**src/rtl/ascon_pkg.sv**
```systemverilog
// Shared Ascon definitions: word and state types, round constants, S-box and the
// linear-layer rotate amounts.
package ascon_pkg;

    typedef logic [63:0] u64_t;
    typedef logic [3:0]  rnd_t;

    // x0 occupies the most significant word, matching the flat 320-bit port order.
    typedef struct packed {
        u64_t x0;
        u64_t x1;
        u64_t x2;
        u64_t x3;
        u64_t x4;
    } ascon_state_t;

    typedef enum logic {StIdle, StRun} perm_fsm_e;

    localparam int unsigned ROUNDS_MAX = 12;

    localparam u64_t ASCON128_IV = 64'h80400c0600000000;

    localparam logic [0:11][7:0] RndConst = {
        8'hf0, 8'he1, 8'hd2, 8'hc3, 8'hb4, 8'ha5,
        8'h96, 8'h87, 8'h78, 8'h69, 8'h5a, 8'h4b
    };

    localparam logic [0:31][4:0] Sbox = {
        5'h04, 5'h0b, 5'h1f, 5'h14, 5'h1a, 5'h15, 5'h09, 5'h02,
        5'h1b, 5'h05, 5'h08, 5'h12, 5'h1d, 5'h03, 5'h06, 5'h1c,
        5'h1e, 5'h13, 5'h07, 5'h0e, 5'h00, 5'h0d, 5'h11, 5'h18,
        5'h10, 5'h0c, 5'h01, 5'h19, 5'h16, 5'h0a, 5'h0f, 5'h17
    };

    localparam int unsigned Rot0A = 19;
    localparam int unsigned Rot0B = 28;
    localparam int unsigned Rot1A = 61;
    localparam int unsigned Rot1B = 39;
    localparam int unsigned Rot2A = 1;
    localparam int unsigned Rot2B = 6;
    localparam int unsigned Rot3A = 10;
    localparam int unsigned Rot3B = 17;
    localparam int unsigned Rot4A = 7;
    localparam int unsigned Rot4B = 41;

    function automatic u64_t ror64(input u64_t x, input int unsigned n);
        return (x >> n) | (x << (64 - n));
    endfunction

    // Indices past the last round only occur on unused chain stages; they get no constant.
    function automatic logic [7:0] rnd_const(input rnd_t idx);
        return (idx < rnd_t'(ROUNDS_MAX)) ? RndConst[idx] : 8'h00;
    endfunction

endpackage

```
**src/rtl/ascon_round.sv**
```systemverilog
// One combinational Ascon round: constant addition, bitsliced S-box, linear diffusion.
module ascon_round
    import ascon_pkg::*;
(
    input  logic [319:0] i_state,
    input  logic [7:0]   i_rc,
    output logic [319:0] o_state
);

    ascon_state_t w_add;
    ascon_state_t w_sub;

    always_comb begin
        w_add = ascon_state_t'(i_state);
        w_add.x2[7:0] = w_add.x2[7:0] ^ i_rc;
    end

    // Each bit column {x0..x4} is one 5-bit S-box lookup, MSB in x0.
    always_comb begin
        w_sub = '0;
        for (int i = 0; i < 64; i++) begin
            {w_sub.x0[i], w_sub.x1[i], w_sub.x2[i], w_sub.x3[i], w_sub.x4[i]} =
                Sbox[{w_add.x0[i], w_add.x1[i], w_add.x2[i], w_add.x3[i], w_add.x4[i]}];
        end
    end

    assign o_state = {
        w_sub.x0 ^ ror64(w_sub.x0, Rot0A) ^ ror64(w_sub.x0, Rot0B),
        w_sub.x1 ^ ror64(w_sub.x1, Rot1A) ^ ror64(w_sub.x1, Rot1B),
        w_sub.x2 ^ ror64(w_sub.x2, Rot2A) ^ ror64(w_sub.x2, Rot2B),
        w_sub.x3 ^ ror64(w_sub.x3, Rot3A) ^ ror64(w_sub.x3, Rot3B),
        w_sub.x4 ^ ror64(w_sub.x4, Rot4A) ^ ror64(w_sub.x4, Rot4B)
    };

endmodule

```
**src/rtl/ascon_permutation.sv**
```systemverilog
// Iterative Ascon permutation: loads a state on start, applies ROUNDS_PER_CYCLE rounds
// per clock until round index 12, then pulses done.
module ascon_permutation
    import ascon_pkg::*;
#(
    parameter int unsigned ROUNDS_PER_CYCLE = 1
) (
    input  logic         clk_i,
    input  logic         rst_ni,
    input  logic         start_i,
    input  logic [3:0]   nb_rounds_i,
    input  logic [319:0] state_i,
    output logic [319:0] state_o,
    output logic         busy_o,
    output logic         done_o
);

    localparam rnd_t RoundStep = rnd_t'(ROUNDS_PER_CYCLE);

    perm_fsm_e    r_fsm;
    perm_fsm_e    w_fsm_d;
    ascon_state_t r_state;
    ascon_state_t w_state_d;
    rnd_t         r_idx;
    rnd_t         w_idx_d;
    rnd_t         w_idx_after;
    rnd_t         w_nb_clamped;
    logic         r_done;
    logic         w_done_d;

    ascon_state_t w_chain [ROUNDS_PER_CYCLE+1];

    assign w_chain[0] = r_state;

    for (genvar g = 0; g < ROUNDS_PER_CYCLE; g++) begin : g_round
        ascon_round u_round (
            .i_state (w_chain[g]),
            .i_rc    (rnd_const(r_idx + rnd_t'(g))),
            .o_state (w_chain[g+1])
        );
    end

    // Out-of-range requests run the full 12 rounds; two-round stepping needs an even count.
    always_comb begin
        w_nb_clamped = nb_rounds_i;
        if (nb_rounds_i == '0 || nb_rounds_i > rnd_t'(ROUNDS_MAX)) begin
            w_nb_clamped = rnd_t'(ROUNDS_MAX);
        end
        if (ROUNDS_PER_CYCLE == 2 && w_nb_clamped[0]) begin
            w_nb_clamped = w_nb_clamped + 4'd1;
        end
    end

    assign w_idx_after = r_idx + RoundStep;

    always_comb begin
        w_fsm_d   = r_fsm;
        w_state_d = r_state;
        w_idx_d   = r_idx;
        w_done_d  = 1'b0;
        unique case (r_fsm)
            StIdle: begin
                if (start_i) begin
                    w_fsm_d   = StRun;
                    w_state_d = ascon_state_t'(state_i);
                    w_idx_d   = rnd_t'(ROUNDS_MAX) - w_nb_clamped;
                end
            end
            StRun: begin
                w_state_d = w_chain[ROUNDS_PER_CYCLE];
                w_idx_d   = w_idx_after;
                if (w_idx_after >= rnd_t'(ROUNDS_MAX)) begin
                    w_fsm_d  = StIdle;
                    w_done_d = 1'b1;
                end
            end
        endcase
    end

    always_ff @(posedge clk_i or negedge rst_ni) begin
        if (!rst_ni) begin
            r_fsm   <= StIdle;
            r_state <= '0;
            r_idx   <= '0;
            r_done  <= 1'b0;
        end else begin
            r_fsm   <= w_fsm_d;
            r_state <= w_state_d;
            r_idx   <= w_idx_d;
            r_done  <= w_done_d;
        end
    end

    assign state_o = r_state;
    assign busy_o  = (r_fsm == StRun);
    assign done_o  = r_done;

endmodule

```
**config.mk**
```make
export PLATFORM = ihp-sg13g2
export DESIGN_NAME = ascon_permutation
export DESIGN_NICKNAME = d
export VERILOG_FILES = /design/src/rtl/ascon_pkg.sv /design/src/rtl/ascon_round.sv /design/src/rtl/ascon_permutation.sv
export SDC_FILE = /design/constraint.sdc
export NUM_CORES = 2
export LEC_CHECK = 0
export BUFFER_PORTS_ARGS = -buffer_cell sg13g2_buf_4
export CAP_MARGIN = 15
export CORE_ASPECT_RATIO = 2
export CORE_MARGIN = 20
export CORE_UTILIZATION = 59
export CTS_CLUSTER_DIAMETER = 40
export DETAILED_ROUTE_END_ITERATION = 12
export HOLD_SLACK_MARGIN = 0.05
export PLACE_DENSITY = 0.84
export RECOVER_POWER = 25
export SYNTH_ARGS = -nofsm -noshare
export SYNTH_HDL_FRONTEND = slang
export SYNTH_HIERARCHICAL = 1
export SYNTH_SLANG_ARGS = --single-unit
```
**constraint.sdc**
```tcl
create_clock -name clk_i -period 1.6 [get_ports clk_i]
set_input_delay 0 -clock clk_i [delete_from_list [all_inputs] [get_ports clk_i]]
set_output_delay 0 -clock clk_i [all_outputs]
set_load 0.02 [all_outputs]
```
[Word-level counts from Yosys, hierarchy flattened]
Memories as Yosys holds them, arrays and structs flattened.
Index checks and enable logic that the tools add are counted.
Storage, ports and cells
  register bits after elaboration: 326
  ROM bits: 10368
  bits of input ports: 327
  output and inout bits: 322
  memories kept: 65
Cells by class
  $add $sub $neg: 2
  $lt $le $gt $ge: 68
  equality and inequality tests: 1
  muxes and demuxes: 141
  bitwise operators: 87
  reductions and logical operators: 2
Memories
  (no name shown): depth 32, width 5, rd ports 1, clocked after memory_dff 0, write ports 0, RTL line ascon_round.sv:23  | Sbox[{w_add.x0[i], w_add.x1[i], w_add.x2[i], w_add.x3[i], w_add.x4[i]}];
  (no name shown): depth 32, width 5, rd ports 1, clocked after memory_dff 0, write ports 0, RTL line ascon_round.sv:23
  (no name shown): depth 32, width 5, rd ports 1, clocked after memory_dff 0, write ports 0, RTL line ascon_round.sv:23
  (no name shown): depth 32, width 5, rd ports 1, clocked after memory_dff 0, write ports 0, RTL line ascon_round.sv:23
  (no name shown): depth 32, width 5, rd ports 1, clocked after memory_dff 0, write ports 0, RTL line ascon_round.sv:23
  (no name shown): depth 32, width 5, rd ports 1, clocked after memory_dff 0, write ports 0, RTL line ascon_round.sv:23
  +59 memories
Operators by type and width (number)
  5-bit 2-to-1 mux: 128
  320-bit case mux with 2 select lines: 1
  64-bit bitwise XOR: 10
  6-bit >= comparator, second input constant: 64
  5-bit inverter with 6-bit output: 64
  320-bit 2-to-1 mux: 1
  23-bit by 64-bit bitwise OR with 64-bit output: 1
  25-bit by 64-bit bitwise OR with 64-bit output: 1
  3-bit by 64-bit bitwise OR with 64-bit output: 1
  36-bit by 64-bit bitwise OR with 64-bit output: 1
  45-bit by 64-bit bitwise OR with 64-bit output: 1
  47-bit by 64-bit bitwise OR with 64-bit output: 1
  54-bit by 64-bit bitwise OR with 64-bit output: 1
  57-bit by 64-bit bitwise OR with 64-bit output: 1
  58-bit by 64-bit bitwise OR with 64-bit output: 1
  63-bit by 64-bit bitwise OR with 64-bit output: 1
  8-bit 2-to-1 mux: 3
  4-bit 2-to-1 mux: 2
  4-bit case mux with 2 select lines: 1
  8-bit bitwise XOR: 1
  5-bit >= comparator, second input constant: 1
  4-bit inverter with 5-bit output: 1
  4-bit by 1-bit adder with 4-bit output, second input constant: 1
  4-bit >= comparator, second input constant: 1
  9 further kinds: 12

[Longest topological paths before layout]
  depth in word-level cells: 14
  mapped depth: 10
  gate-level depth less buffers: 9

[Hierarchy]
Netlist, hierarchy kept.
Modules (own cells, without submodules)
  ascon_permutation: instances 1, cells an instance 2112, area each 32280.0 sq um, seq. area each 15970.3 sq um
  ascon_round: instances 1, cells an instance 2115, area each 24746.6 sq um, seq. area each 0.0 sq um

[Worst setup path after synthesis]
No wires, ideal clock.
  path kind: register to register
  start point: reg r_idx[3]
  end point: reg r_state, in the netlist state_o[118]
  setup time: 0.127 ns
  arrival time: 1.263 ns
  path slack: 0.210 ns
  stages on the path, launching flop included: 11
  buffers on the path: 1
  clock period less this slack: 1.390 ns
  cell sequence: dfrbpq_1 -> buf_1 -> nand2_1 -> and2_1 -> xnor2_1 -> xnor2_1 -> xnor2_1 -> xor2_1 -> xnor2_1 -> nand2_1 -> o21ai_1
RTL lines
  start: declaration: RTL line ascon_permutation.sv:24  | rnd_t r_idx;
  start signal: assignment: RTL line ascon_permutation.sv:89  | r_idx <= w_idx_d;
  end signal: assignment: RTL line ascon_permutation.sv:88  | r_state <= w_state_d;
  end: declaration: RTL line ascon_permutation.sv:22  | ascon_state_t r_state;

==> summary.md <==
| Metric | Value |
|---|---|
| Status | complete, but fails checks |
| Failing checks | DRC, setup timing |
| Initial Util | 0.598 |
| Kind of critical path | reg2reg |
| Synthesized flop and latch total | 326 |
| Ys Warns | 4 |
| Worst Setup Start Kind | register |
| Max clock buf depth | 3 |
| Initial DRC Count | 4360 |
| Die width | 260 µm |
| Worst-path clk slew | 0.03 ns |
| CP startpoint | r_idx[3] |
| Clk_skew | 0.00568 ns |
| Metal3 wire len | 78800 µm |
| # H-tree levels | 3 |
| Synth top area share | 0.280 |
| Reg2Reg Setup Slack | -0.08 ns |
| Post-DRT Antenna Nets | 0 |
| Port buffer count | 648 |
| Metal4 Routed Length | 46900 µm |
| Hold Startpoint | state_i[308] |
| # DRC | 2 |
| Drt via density | 6.82 |
| Final WL | 213000 µm |
| Hold Path Class | in2reg |
| Die ar. | 125000 µm² |
| Root buf cell | buf_16 |
| Max cap viols | 0 |
| Core ar. | 95400 µm² |
| Top cells by count, synth | xnor2_1 (982), buf_1 (626), nand2_1 (460), o21ai_1 (448), a21oi_1 (384) |
| Worst r2r path cells | 10 |
| Synthesized area | 57000 µm² |
| CTS tree | done |
| Largest net degree at the start of global routing | 9 |
| Minimum clock period after layout | 1.68 ns |
| Worst EP arrival | 1.83 ns |
| CP Max Fanout | 7 |
| Die height | 480 µm |
| Final setup margin | -0.0793 ns |
| Final instance area | 73200 µm² |
| RSZ-0062 raised after global routing | yes |
| Hold Crit Endpoint | state_o[308] |
| Routed length on Metal2 | 85700 µm |
| Req. time, crit path | 1.75 ns |
| Antenna fix cells | 0 |
| Area grow syn2layout | 28.4% |
| Tightest Pin Transition | 0.454 ns |
| Final Max Slew Viols | 0 |
| Gr usage total | 0.214 |
| CTS Buf Count | 54 |
| Max-fanout violation count | 0 |
| Reg2reg start | r_idx[3] |
| # rows | 115 |
| First-pass iteration count of the detailed router | 12 |
| Nature of the critical path endpoint | register |
| Fillcell total | 3702 |
| Vias in the first global route | 32.3k |
| First-pass GRT wire length | 288000 µm |
| Cell count after synthesis | 4227 |
| GRT overflow | 0 |
| Post-DP HPWL | 171000 µm |
| WHS | 0.108 ns |
| Area leader, netlist | dfrbpq_1 |
| Fmax | 0.595 GHz |
| Main synth FF type | dfrbpq_1 |
| Skew-Pair Late Insertion Delay | 0.29 ns |
| Initial antenna violation count | 0 |
| Area contributors post-synth | dfrbpq_1 (28%), xnor2_1 (25%), buf_1 (8.0%) |
| Fraction of layout cells with a size suffix above 1 | 0.150 |
| DR vias | 36.1k |
| FF-to-FF End | state_o[199] |
| Layout net count | 5604 |
| Most common cell in the netlist | xnor2_1 |
| Final period util | 1.05 |
| # Taps | 0 |
| Sequential area share after synthesis | 0.280 |
| Count of cell types in the netlist | 27 |
| Fin. Hold Viols | 0 |
| Mapped Nets | 4554 |
| Hold Path Stages | 4 |
| Post-DP Area | 65600 µm² |
| GPL Wtd Cong | 0.776 |
| I/O pin count | 649 |
| Mapped Avg Cell Area | 13.5 µm² |
| Final Setup Violations | 28 |
| Avg WL per Cell | 40.3 µm |
| Slew HR | 0.819 |
| Clock Sinks | 326 |
==> per-layer routing <==
metal,vias up,GRT usage,share of wire
Metal1,15500,-,-
Metal2,16700,0.507,0.40
Metal3,3612,0.277,0.37
Metal4,311,0.110,0.22
Metal5,-,0.000220,0.0079
==> how the worst max path moves through the flow <==
stage                        end  cells past startpoint
global route        state_o[292]                     12
floorplan           state_o[118]                     10
detailed placement  state_o[120]                     10
finish              state_o[199]                     10
CTS                  state_o[45]                      9
global placement    state_o[118]                      9
==> repair_timing <==
item / 4_1_cts / 5_1_grt
hold buffers: 324 / 2
resized for setup: 2 / 20
endpoints found under the hold margin: 319 / 2
setup endpoints to repair: 12 / 71
pin swaps: 6 / 33
setup buffers: 7 / 42
==> metrics by stage <==
stage               utilization  setup TNS (ns)  worst slack [ns]  instances
finish                    0.768          -0.823           -0.0793       5291
global route              0.768           -2.00            -0.121       5291
CTS                       0.773               0            0.0222       5248
detailed placement        0.688          -0.286           -0.0843       4847
global placement          0.688         -0.0284           -0.0165       4846
floorplan                     -               0             0.210       4227
==> registers in the layout, summed over array words and instances (netlist names) <==
name     count
r_idx        4
state_o    320
busy_o       1
done_o       1
==> area by class of cell <==
type | count | area, µm² | area share
clock buffer | 59 | 2680 | 0.0366
clock inverter | 11 | 79.8 | 0.00109
inverter | 3 | 34.5 | 0.000471
multi-input combinational | 3119 | 33900 | 0.463
sequential | 326 | 16000 | 0.218
timing repair buffer | 1773 | 20600 | 0.281
==> worst max-delay path, stage by stage (launching register included) <==
cell and delay, ns:
dfrbpq_2 0.22, buf_1 0.10, a21oi_2 0.09, xnor2_1 0.19
buf_1 0.13, mux2_1 0.17, xnor2_1 0.17, xnor2_1 0.18
xnor2_1 0.13, nand2_1 0.09, o21ai_1 0.06
==> placed cells by master (no fill, tap or decap) <==
cell type	count
buf_2	138
nor2_2	2
inv_2	2
dlygate4sd3_1	326
buf_4	553
dfrbpq_2	2
buf_1	726
nor2b_2	1
a221oi_1	2
and4_1	1
xnor2_1	982
nor2b_1	129
inv_8	1
nand2b_1	2
nand3_1	2
nor2_1	9
inv_1	7
a21o_1	1
a22oi_1	1
inv_4	4
nand2_2	1
buf_16	59
or2_1	6
a21oi_2	1
dfrbpq_1	324
nand2_1	459
mux2_1	7
nor3_1	121
buf_8	30
xor2_1	181
a21oi_1	383
and2_1	380
o21ai_1	448
==> cells by family after synthesis <==
group / synth area share
and+or+nand+nor: 0.162
DFF: 0.280
muxes: 0.00223
AOI/OAI and AO/OA: 0.133
xor gates and xnor gates: 0.296
buffers and inverters: 0.126
Power is not shown: default switching activity piles up to over one toggle a cycle in this logic, so the estimate is an artifact.
